[config.mk]
export PLATFORM = asap7
export DESIGN_NAME = wave_capture
export DESIGN_NICKNAME = d
export VERILOG_FILES = /design/src/rtl/wave_capture.sv
export SDC_FILE = /design/constraint.sdc
export NUM_CORES = 1
export LEC_CHECK = 0
export ABC_AREA = 1
export BUFFER_PORTS_ARGS = -buffer_cell BUFx2_ASAP7_75t_R
export CORE_MARGIN = 2
export CORE_UTILIZATION = 55
export CORNER = BC
export CTS_CLUSTER_DIAMETER = 15
export CTS_CLUSTER_SIZE = 30
export DETAILED_ROUTE_END_ITERATION = 8
export MAX_ROUTING_LAYER = M5
export PLACE_DENSITY = 0.77
export SYNTH_ARGS = -nofsm -noshare
export SYNTH_HDL_FRONTEND = slang
export SYNTH_SLANG_ARGS = --single-unit
[constraint.sdc]
# times in ps, capacitances in fF
create_clock -name clk -period 540 [get_ports clk]
set_input_delay 108 -clock clk [delete_from_list [all_inputs] [get_ports clk]]
set_output_delay 108 -clock clk [all_outputs]
set_load 1 [all_outputs]
[src/rtl/wave_capture.sv]
// Captures 256 audio samples into the half of the display RAM not being shown,
// arming on a positive-going zero crossing (or auto-timeout) and flipping halves in vblank.
module wave_capture #(
    parameter int unsigned SAMPLE_WIDTH = 16,
    parameter int unsigned AUTO_TIMEOUT = 1024
) (
    input  logic                    clk,
    input  logic                    reset,
    input  logic                    new_sample_ready,
    input  logic [SAMPLE_WIDTH-1:0] new_sample_in,
    input  logic                    wave_display_idle,
    output logic [8:0]              write_address,
    output logic                    write_enable,
    output logic [7:0]              write_sample,
    output logic                    read_index
);

    localparam int unsigned TW      = (AUTO_TIMEOUT > 1) ? $clog2(AUTO_TIMEOUT) : 1;
    localparam int unsigned TO_LAST = (AUTO_TIMEOUT == 0) ? 0 : AUTO_TIMEOUT - 1;
    localparam bit          AUTO_EN = (AUTO_TIMEOUT != 0);

    generate
        if (SAMPLE_WIDTH < 8) begin : g_bad_width
            $error("wave_capture: SAMPLE_WIDTH must be >= 8");
        end
        if (SAMPLE_WIDTH > 8) begin : g_lsbs
            logic w_unused_lsbs;
            assign w_unused_lsbs = ^new_sample_in[SAMPLE_WIDTH-9:0];
        end
    endgenerate

    typedef enum logic [1:0] {
        ST_ARMED  = 2'd0,
        ST_ACTIVE = 2'd1,
        ST_WAIT   = 2'd2
    } state_t;

    state_t        r_state;
    logic [7:0]    r_count;
    logic [TW-1:0] r_tcnt;
    logic          r_prev_neg;
    logic          r_idle_d;

    logic       w_msb;
    logic [7:0] w_conv;
    logic       w_crossing;
    logic       w_timeout;
    logic       w_idle_rise;

    // Top 8 bits of the signed sample re-biased to offset binary for the display.
    assign w_msb       = new_sample_in[SAMPLE_WIDTH-1];
    assign w_conv      = {~w_msb, new_sample_in[SAMPLE_WIDTH-2:SAMPLE_WIDTH-8]};
    assign w_crossing  = r_prev_neg & ~w_msb;
    assign w_timeout   = AUTO_EN && (r_tcnt == TW'(TO_LAST));
    assign w_idle_rise = wave_display_idle & ~r_idle_d;

    always_ff @(posedge clk or negedge reset) begin
        if (!reset) begin
            r_state       <= ST_ARMED;
            r_count       <= 8'd0;
            r_tcnt        <= '0;
            r_prev_neg    <= 1'b0;
            r_idle_d      <= 1'b0;
            read_index    <= 1'b0;
            write_enable  <= 1'b0;
            write_address <= 9'd0;
            write_sample  <= 8'd0;
        end else begin
            write_enable <= 1'b0;
            r_idle_d     <= wave_display_idle;
            if (new_sample_ready) begin
                r_prev_neg <= w_msb;
            end

            case (r_state)
                ST_ARMED: begin
                    if (new_sample_ready) begin
                        if (w_crossing || w_timeout) begin
                            write_enable  <= 1'b1;
                            write_address <= {~read_index, 8'd0};
                            write_sample  <= w_conv;
                            r_count       <= 8'd1;
                            r_tcnt        <= '0;
                            r_state       <= ST_ACTIVE;
                        end else begin
                            r_tcnt <= r_tcnt + TW'(1);
                        end
                    end
                end
                ST_ACTIVE: begin
                    if (new_sample_ready) begin
                        write_enable  <= 1'b1;
                        write_address <= {~read_index, r_count};
                        write_sample  <= w_conv;
                        r_count       <= r_count + 8'd1;
                        if (r_count == 8'd255) begin
                            r_state <= ST_WAIT;
                        end
                    end
                end
                ST_WAIT: begin
                    // Flip only at the start of a blank period, never mid-blank.
                    if (w_idle_rise) begin
                        read_index <= ~read_index;
                        r_tcnt     <= '0;
                        r_state    <= ST_ARMED;
                    end
                end
                default: begin
                    r_state <= ST_ARMED;
                end
            endcase
        end
    end

endmodule

-- Word level (Yosys, flattened, before mapping)
Index checks and enable logic that the tools add are counted.
- register bits after elaboration: 41
- bits in latches: 0
- memory bits (writable): 0
- ROM bits: 0
- word-level logic and storage cells: 59
- memories kept: 0
- $add $sub $neg: 2
- $mul: 0
- divide/modulo/power cells: 0
- magnitude comparators: 0
- eq/ne operators: 9
- shifts and indexed selects: 0
- muxes and demuxes: 26
- bitwise logic cells: 5
- reductions and logical operators: 8
- operators by type and width (cell ; count):
    two-way mux 8 bit ; 6
    case mux 8 bit (2 select lines) ; 2
    two-way mux 10 bit ; 3
    two-way mux 9 bit ; 3
    case mux 10 bit (2 select lines) ; 1
    case mux 9 bit (2 select lines) ; 1
    adder 10 x 1 -> 10 bit (second input constant) ; 1
    == test 10 bit (second input constant) ; 1
    two-way mux 2 bit ; 5
    inequality test 2 bit (second input constant) ; 5
    adder 8 x 1 -> 8 bit (second input constant) ; 1
    == test 8 bit (second input constant) ; 1
    case mux 2 bit (3 select lines) ; 1
    AND reduction 5 bit ; 1
    AND reduction 4 bit ; 1
    nonzero test 2 bit ; 2
    two-way mux 1 bit ; 3
    NOT 1 bit ; 3
    AND reduction 3 bit ; 1
    bitwise AND 1 bit ; 2
    == test 2 x 1 -> 1 bit (second input constant) ; 1
    == test 2 bit (second input constant) ; 1
    zero test 2 bit ; 1
    case mux 1 bit (2 select lines) ; 1
    other kinds (2) ; 2

-- Logic depth before layout (Yosys ltp)
Gate-level depths: netlist of run 1.
- depth in word-level cells: 6
- depth in mapped cells: 8

-- Worst setup path after synthesis of run 1
OpenSTA, ideal clock, no wires.
- path kind: input-to-reg
- from: input wave_display_idle
- to: register r_tcnt[2]
- library setup time: 14.9 ps
- data arrival time: 221.5 ps
- required time: 525.1 ps
- slack: 303.7 ps
- cell stages on the path: 6
- buffers on the path: 0
- cell sequence: NAND2x1 NOR2x1 OAI21x1 AOI21x1 INVx2 AND3x1
- word-level cells in the longest chain between the ends: 3
- ends and longest elaborated chain (element ; line ; RTL):
    start, declared ; 11 ; input logic wave_display_idle,
    bitwise AND 1 bit ; 55 ; assign w_idle_rise = wave_display_idle & ~r_idle_d;
    inequality test 2 bit (no line) ; n/a ;
    AND reduction 3 bit (no line) ; n/a ;
    end signal, assigned ; 86 ; r_tcnt <= r_tcnt + TW'(1);
    end, declared ; 40 ; logic [TW-1:0] r_tcnt;
No other way between the ends.
A chain may end at the register's enable or synchronous reset.

-- Final worst setup path of run 1
- from: register r_tcnt[0]
- to: register write_sample[3]
- word-level cells in the longest chain between the ends: 4
- ends and longest elaborated chain (element ; line ; RTL):
    == test 10 bit ; 54 ; assign w_timeout = AUTO_EN && (r_tcnt == TW'(TO_LAST));
    logical OR 1 bit ; 78 ; if (w_crossing || w_timeout) begin
    inequality test 2 bit (no line) ; n/a ;
    AND reduction 4 bit (no line) ; n/a ;
    end signal, assigned ; 81 ; write_sample <= w_conv;
    end signal, assigned ; 94 ; write_sample <= w_conv;
    end, declared ; 14 ; output logic [7:0] write_sample,
No other way between the ends.

==> results of run 1 <==
-- layout make-up --
cell class                      count  area (um^2)  share of cell area [%]
Timing Repair Buffer               31         2.39                    6.14
Tap cell                           56         1.63                    4.19
Multi-Input combinational cell    134         14.8                    37.9
Clock buffer                        8        0.948                    2.43
Sequential cell                    41         15.5                    39.9
Tie cell                           41         1.79                    4.60
Inverter                           43         1.91                    4.90
-- path summary, 6_finish.rpt --
path | end | cells past startpoint
max in group asynchronous | r_count[0] | 1
max | write_sample[3] | 8
min | write_address[5] | 1
max reg2reg | write_sample[3] | 8
min in group asynchronous | write_enable | 1
min reg2reg | write_address[5] | 1
-- power groups by stage --
stage	logic (W)	registers, W	clock network [W]
finish	0.000102	0.000150	0.0000781
detailed placement	0.000102	0.000154	0
CTS	0.000103	0.000151	0.0000794
floorplan	0.0000870	0.000149	0
global placement	0.000101	0.000153	0
global route	0.000108	0.000152	0.0000823
-- layer usage --
metal	up-vias	GRT usage, %	wire length, um	part of all wire (%)
M3	71	8.75	227	46
M6	0	-	0	0
M1	806	-	-	-
M4	19	1.86	38	7.7
M7	-	-	0	0
M5	0	1.61	18	3.7
M2	1069	10.8	208	42
-- kinds of logic (layout without fill, tap and decap cells) --
kind of cell | after synthesis | in the layout | share of synthesized area (%)
AOI/OAI and AO/OA | 54 | 54 | 19.3
xor gates and xnor gates | 4 | 4 | 1.95
buffers and inverters | 50 | 82 | 7.88
DFF | 41 | 41 | 47.2
other | 1 | 41 | 0.133
and+or+nand+nor | 76 | 76 | 23.6
-- per-stage QoR --
stage          instances  power (W)  util [%]
2_1_floorplan        266   0.000236         -
3_3_place_gp         345   0.000255      65.2
3_5_place_dp         346   0.000256      65.6
4_1_cts              354   0.000333      67.2
5_1_grt              354   0.000343      67.2
6_report             354   0.000330      67.2
-- state kept, by name, summed over array words and instances, names as in the netlist --
register,flops
r_tcnt,10
r_prev_neg,1
read_index,1
write_enable,1
r_state,2
r_idle_d,1
write_address,9
r_count,8
write_sample,8
-- cell usage in the layout (no fill, tap or decap), drive strengths merged --
cell type / synthesis / layout
XNOR2: 1 / 1
NAND2: 33 / 33
OA211: 1 / 1
DFFASRHQN: 41 / 41
NOR3: 3 / 3
INV: 43 / 43
NAND3: 5 / 5
BUF: 7 / 39
OAI22: 7 / 7
AND2: 5 / 5
OR2: 1 / 1
NOR2: 22 / 22
XOR2: 3 / 3
AO21: 8 / 8
TIEHI: 1 / 41
AND3: 7 / 7
OA21: 2 / 2
OAI21: 23 / 23
AOI211: 2 / 2
AOI21: 11 / 11
-- worst register-to-register path, stage delays in order, from the launching register on --
cell and delay (ps):
DFFASRHQNx1 56, NOR2x2 21, NAND2x2 14, NOR2x1 11, AOI21x1 15, AOI21x1 62, BUFx10 42, NAND2x2 9
OAI21x1 6
==> impl_metrics.env, run 1 <==
export IMPL_fin_setup_tns_ps=0
export IMPL_netlist_instances=226
export IMPL_crit_slowest_cell="AOI21x1"
export IMPL_die_y_um=11.7
export IMPL_status="complete, no violations"
export IMPL_endpoint_kind="flop"
export IMPL_slowest_delay_ps=61
export IMPL_nFillCells=326
export IMPL_finalHoldViolCount=0
export IMPL_startpoint="r_tcnt[0]"
export IMPL_clock_power_share_pct=23.6
export IMPL_ys_seq_elements=41
export IMPL_p_sw_w=0.000119
export IMPL_seq_area_frac_synth_pct=47.2
export IMPL_grt_pass1_wl_um=856
export IMPL_slew_viol_final=0
export IMPL_cts_root_buf="BUFx2"
export IMPL_buffer_ports_inserted=30
export IMPL_finalSetupViolations=0
export IMPL_gp_congestion=0.552
export IMPL_synth_area_leaders="DFFASRHQNx1, OAI21x1, NAND2x1"
export IMPL_die_area_um2=138
export IMPL_path_delay_family="compound AO/OA/AOI/OAI gates"
export IMPL_core_area_um2=58.0
export IMPL_grt_pass1_vias=1832
export IMPL_die_width_um=11.7
export IMPL_reg2reg_from="r_tcnt[0]"
export IMPL_vias_per_cell=5.55
export IMPL_antennaDiodeCount=0
export IMPL_synth_top_area_share_pct=47.2
export IMPL_crit_arrival_ps=275
export IMPL_io_pins=39
export IMPL_synth_common_cells="DFFASRHQNx1, INVx1, NAND2x1"
export IMPL_first_pass_iters=2
export IMPL_cap_violations=0
export IMPL_drt_iter0_drc=35
export IMPL_p_int_w=0.000211
export IMPL_ir_drop_mv=1.76
export IMPL_cts_hold_buf=0
export IMPL_detailroute_via_count=1965
export IMPL_cts_tree="done"
export IMPL_synth_cell_types=26
export IMPL_finalNetCount=317
export IMPL_final_area_um2=39.0
export IMPL_cts_buffers_inserted=5
export IMPL_combinationalPowerShare_pct=30.8
export IMPL_ys_dominant_reg_cell="DFFASRHQNx1"
export IMPL_ys_warn_count=1
export IMPL_worstHoldStart="write_address[5]"
export IMPL_startpoint_type="flop"
export IMPL_post_cts_setup_buffers=0
export IMPL_post_dp_hpwl_um=387
export IMPL_rsz0062_at_grt="false"
export IMPL_required_ps=566
export IMPL_clkTransAtPathRegs_ps=27
export IMPL_cts_htree_levels=2
export IMPL_p_seq_share_pct=45.5
export IMPL_antenna_left=0
export IMPL_relSlewSlack_pct=58.6
export IMPL_hold_class="flop to flop"
export IMPL_clock_sinks=41
export IMPL_area_growth_pct=18.3
export IMPL_clk_path_buf_depth=2
export IMPL_grt_max_degree=42
export IMPL_fmax_mhz=4020
export IMPL_place_ws_ps=253
export IMPL_worst_slack_ps=291
export IMPL_reg2reg_slack_ps=291
export IMPL_wirelength_um=492
export IMPL_wire_per_inst_um=1.39
export IMPL_synth_area_um2=32.9
export IMPL_power_leakage_nw=17.6
export IMPL_fin_crit_sh_pct=46.0
export IMPL_start_util_pct=56.8
export IMPL_crit_fanout=15
export IMPL_p_per_area_nw_per_um2=8480
export IMPL_drive_above_1_share_pct=21.1
export IMPL_tightest_slew_ps=133
export IMPL_crit_chain="NOR2x2, NAND2x2, NOR2x1, AOI21x1, AOI21x1, BUFx10, NAND2x2, OAI21x1"
export IMPL_async_reset_ff_share_pct=100
export IMPL_yosysTopAreaCell="DFFASRHQNx1"
export IMPL_holdWs_ps=37.5
export IMPL_rows=28
export IMPL_post_cts_resized=0
export IMPL_fin_crit_ps=249
export IMPL_drc=0
export IMPL_dpl_cell_area_um2=38.0
export IMPL_p_sw_share_pct=36.0
export IMPL_finalClockSkew_ps=3.13
export IMPL_grt_usage_pct=6.10
export IMPL_path_class="flop to flop"
export IMPL_clk_latency_ps=39
export IMPL_grt_overflow=0
export IMPL_crit_buf_inv=1
export IMPL_avgSynthCellArea_um2=0.146
Note: power is estimated with default switching activity, not from simulation.
==> inputs of run 2 (changes only) <==
CORE_UTILIZATION = 52   (was 55)
PLACE_DENSITY = 0.76   (was 0.77)
clock period = 200 ps   (was 540 ps; I/O delays follow)
==> impl_metrics.env, run 2 (same netlist as run 1, synthesis figures left out) <==
export IMPL_detailroute_via_count=2059
export IMPL_nFillCells=306
export IMPL_hold_class="primary input to flop"
export IMPL_reg2reg_slack_ps=12
export IMPL_finalHoldViolCount=0
export IMPL_clock_sinks=41
export IMPL_drc=0
export IMPL_start_util_pct=55.3
export IMPL_grt_pass1_vias=1933
export IMPL_first_pass_iters=2
export IMPL_cap_violations=0
export IMPL_dpl_cell_area_um2=39.1
export IMPL_tightest_slew_ps=147
export IMPL_die_area_um2=143
export IMPL_final_area_um2=39.9
export IMPL_power_leakage_nw=18.7
export IMPL_postLayoutCoreUtil_pct=67.0
export IMPL_grt_pass1_wl_um=889
export IMPL_antenna_left=0
export IMPL_finalNetCount=331
export IMPL_post_dp_hpwl_um=423
export IMPL_ir_drop_mv=4.10
export IMPL_fmax_mhz=5320
export IMPL_wire_per_inst_um=1.44
export IMPL_area_growth_pct=21.2
export IMPL_path_class="flop to flop"
export IMPL_vias_per_cell=5.60
export IMPL_buffer_ports_inserted=30
export IMPL_drive_above_1_share_pct=24.7
export IMPL_fin_crit_sh_pct=94.0
export IMPL_largestRegisters="r_tcnt: 10 flops, write_address: 9 flops"
export IMPL_crit_fanout=9
export IMPL_endpoint_kind="flop"
export IMPL_slew_viol_final=0
export IMPL_mostFrequentLayoutCells="INVx1, DFFASRHQNx1, TIEHIx1, BUFx2, NAND2x1"
export IMPL_gp_congestion=0.586
export IMPL_clk_latency_ps=40
export IMPL_core_area_um2=59.6
export IMPL_multi_input_area_um2=14.8
export IMPL_clkTransAtPathRegs_ps=28
export IMPL_place_ws_ps=9.85
export IMPL_seq_area_um2=15.5
export IMPL_finalClockSkew_ps=3.98
export IMPL_post_cts_resized=0
export IMPL_cts_htree_levels=2
export IMPL_clk_path_buf_depth=2
export IMPL_largest_register_ffs=10
export IMPL_fin_setup_tns_ps=0
export IMPL_die_width_um=12.0
export IMPL_startpoint_type="flop"
export IMPL_fin_crit_ps=188
export IMPL_antennaDiodeCount=0
export IMPL_crit_arrival_ps=214
export IMPL_rows=28
export IMPL_io_pins=39
export IMPL_rsz0062_at_grt="false"
export IMPL_cts_buffers_inserted=5
export IMPL_drt_iter0_drc=41
export IMPL_status="complete, no violations"
export IMPL_worst_slack_ps=12.0
export IMPL_grt_overflow=0
export IMPL_wirelength_um=531
export IMPL_cts_tree="done"
export IMPL_relSlewSlack_pct=53.9
export IMPL_grt_usage_pct=6.21
export IMPL_die_y_um=12.0
export IMPL_grt_max_degree=42
export IMPL_regMostFlops="r_tcnt"
export IMPL_required_ps=226
export IMPL_cts_root_buf="BUFx2"
export IMPL_p_per_area_nw_per_um2=21700
export IMPL_finalSetupViolations=0
run 2: area by class of cell:
class	instances	area share [%]
clock buffers	7	1.53
well taps	56	4.09
multi-input cells	134	37.0
clock inverters	1	0.183
inverters	43	4.78
flip-flops and latches	41	38.9
tie cells	41	4.49
repair buffers	45	9.02
run 2: worst max-delay path, stage by stage, from the launching register on:
cell	delay, ps
DFFASRHQNx1	54
NOR2x1	17
AND2x2	21
AOI21x1	17
AOI21x1	19
BUFx3	29
NAND2x2	9
OAI21x1	6
run 2: worst paths after layout:
check	endpoint	cells after the start	start
setup / recovery	write_sample[1]	7	r_tcnt[4]
hold / removal	write_sample[7]	2	new_sample_in[15]
setup reg to reg	write_sample[1]	7	r_tcnt[4]
hold reg to reg	write_address[4]	1	write_address[4]
max in group asynchronous	r_count[6]	1	reset
min in group asynchronous	write_address[8]	1	reset
run 2: layer usage:
| metal | GRT usage, % | vias to the layer above | wire (um) |
|---|---|---|---|
| M7 | - | - | 0 |
| M6 | - | 0 | 0 |
| M5 | 1.47 | 0 | 17 |
| M4 | 1.46 | 23 | 46 |
| M3 | 9.49 | 93 | 252 |
| M2 | 10.8 | 1109 | 214 |
| M1 | - | 834 | - |
run 2: metrics by stage:
step | hold slack, ps | std cells | power (W)
finish | 5.45 | 368 | 0.000865
global route | 2.33 | 368 | 0.000898
detailed placement | 37.7 | 358 | 0.000707
CTS | 4.54 | 367 | 0.000870
floorplan | 23.1 | 266 | 0.000637
global placement | 37.4 | 358 | 0.000702
run 2: timing repair:
item / in CTS / in global routing
setup buffers: 0 / 1
hold buffers: 1 / 0
endpoints found under the hold margin: 1 / 0
endpoints found under the setup margin: 0 / 1
run 2: report_power, final:
| group | internal [W] | total, W | switching (W) |
|---|---|---|---|
| combinational | 0.000133 | 0.000294 | 0.000161 |
| clock | 0.0000656 | 0.000168 | 0.000102 |
| sequential | 0.000336 | 0.000403 | 0.0000672 |
==> inputs of run 3 (changes only) <==
CORE_MARGIN = 1   (was 2)
CORE_UTILIZATION = 40   (was 52)
PLACE_DENSITY = 0.61   (was 0.76)
==> impl_metrics.env, run 3 (same netlist as run 1, synthesis figures left out) <==
export IMPL_core_area_um2=80.4
export IMPL_grt_pass1_wl_um=855
export IMPL_rsz0062_at_grt="false"
export IMPL_wire_per_inst_um=1.31
export IMPL_crit_slowest_cell="DFFASRHQNx1"
export IMPL_finalHoldViolCount=0
export IMPL_startpoint_type="flop"
export IMPL_use_m2_pct=11.9
export IMPL_path_delay_family="flip-flops"
export IMPL_die_y_um=11.1
export IMPL_finalClockSkew_ps=4.44
export IMPL_worst_slack_ps=11.8
export IMPL_ir_drop_mv=5.66
export IMPL_reg2reg_slack_ps=12
export IMPL_crit_chain="NAND2x2, INVx2, OAI21x1, INVx1, NAND3x1, AND3x1"
export IMPL_grt_usage_pct=6.88
export IMPL_grt_m4_usage_pct=1.81
export IMPL_grt_busiest_layer="M2"
export IMPL_start_util_pct=41.0
export IMPL_buffer_ports_inserted=30
export IMPL_cts_buffers_inserted=5
export IMPL_wirelength_um=494
export IMPL_gp_congestion=0.546
export IMPL_antenna_left=0
export IMPL_finalSetupViolations=0
export IMPL_mostFrequentLayoutCells="INVx1, DFFASRHQNx1, TIEHIx1, BUFx2, NAND2x1"
export IMPL_clk_path_buf_depth=2
export IMPL_vias_per_cell=5.47
export IMPL_first_pass_iters=2
export IMPL_die_width_um=11.1
export IMPL_fmax_mhz=5310
export IMPL_crit_fanout=5
export IMPL_relSlewSlack_pct=55.7
export IMPL_crit_arrival_ps=214
export IMPL_endpoint_kind="flop"
export IMPL_slowest_delay_ps=58
export IMPL_cts_root_buf="BUFx2"
export IMPL_drive_above_1_share_pct=24.4
export IMPL_cts_htree_levels=2
export IMPL_cp_depth=6
export IMPL_detailroute_via_count=2062
export IMPL_io_pins=39
export IMPL_drt_iter0_drc=36
export IMPL_drc=0
export IMPL_clock_sinks=41
export IMPL_largest_register_ffs=10
export IMPL_status="complete, no violations"
export IMPL_finalNetCount=330
export IMPL_fin_crit_ps=188
export IMPL_largestRegisters="r_tcnt: 10 flops, write_address: 9 flops"
export IMPL_antennaDiodeCount=0
export IMPL_hold_class="primary input to flop"
export IMPL_p_total_w=0.000903
export IMPL_place_ws_ps=13.0
export IMPL_clkTransAtPathRegs_ps=27
export IMPL_combinationalPowerShare_pct=31.8
export IMPL_area_growth_pct=22.8
export IMPL_p_sw_share_pct=35.8
export IMPL_p_sw_w=0.000323
export IMPL_required_ps=226
export IMPL_p_per_area_nw_per_um2=22300
export IMPL_crit_buf_inv=2
export IMPL_hold_path_cell_count=2
export IMPL_cts_tree="done"
export IMPL_p_int_w=0.000580
export IMPL_nFillCells=455
export IMPL_grt_overflow=0
export IMPL_m3_usage_pct=10.6
export IMPL_fin_crit_sh_pct=94.1
export IMPL_path_class="flop to flop"
export IMPL_clock_power_share_pct=23.3
export IMPL_p_seq_share_pct=44.9
export IMPL_post_dp_hpwl_um=384
export IMPL_power_leakage_nw=19.1
export IMPL_grt_pass1_vias=1990
export IMPL_slew_viol_final=0
export IMPL_tightest_slew_ps=142
export IMPL_postLayoutCoreUtil_pct=50.3
export IMPL_grt_max_degree=42
export IMPL_reg2reg_depth=6
export IMPL_die_area_um2=123
export IMPL_cap_violations=0
export IMPL_fin_setup_tns_ps=0
export IMPL_holdWs_ps=5.86
export IMPL_clk_latency_ps=40
export IMPL_regMostFlops="r_tcnt"
export IMPL_rows=33
==> run 3: path summary, 6_finish.rpt <==
kind	endpoint	startpoint
max	r_tcnt[2]	r_state[1]
min	write_sample[7]	new_sample_in[15]
max reg2reg	r_tcnt[2]	r_state[1]
min reg2reg	write_address[7]	write_address[7]
max in group asynchronous	r_count[3]	reset
min in group asynchronous	write_address[8]	reset
==> run 3: power by group through the flow <==
stage	logic, W	registers [W]	clock network [W]
final	0.000287	0.000405	0.000211
after global routing	0.000303	0.000411	0.000225
after CTS	0.000289	0.000407	0.000216
after detailed placement	0.000288	0.000415	0
after global placement	0.000285	0.000414	0
after floorplan	0.000235	0.000402	0
==> run 3: metal layers <==
metal  vias to the layer above  wire length (um)
M2                        1155               208
M6                           0                 0
M1                         832                 -
M5                           0                14
M3                          56               242
M7                           -                 0
M4                          19                27
==> run 3: cell type report <==
type | instances | area, um^2 | area share (%)
repair buffers | 44 | 3.57 | 8.83
multi-input cells | 134 | 14.8 | 36.5
inverters | 43 | 1.91 | 4.72
well taps | 66 | 1.92 | 4.76
flip-flops and latches | 41 | 15.5 | 38.4
clock buffers | 8 | 0.948 | 2.34
tie cells | 41 | 1.79 | 4.43
==> run 3: repair_timing <==
item,in CTS,in global routing
resized for setup,0,0
hold endpoints to repair,1,0
setup endpoints to repair,0,1
hold buffers,1,0
setup buffers,0,2
==> run 3: stage by stage <==
| step | std cells | instance area [um^2] |
|---|---|---|
| after global routing | 377 | 40.4 |
| after detailed placement | 366 | 39.2 |
| after floorplan | 266 | 34.7 |
| final | 377 | 40.4 |
| after global placement | 366 | 39.2 |
| after CTS | 375 | 40.3 |
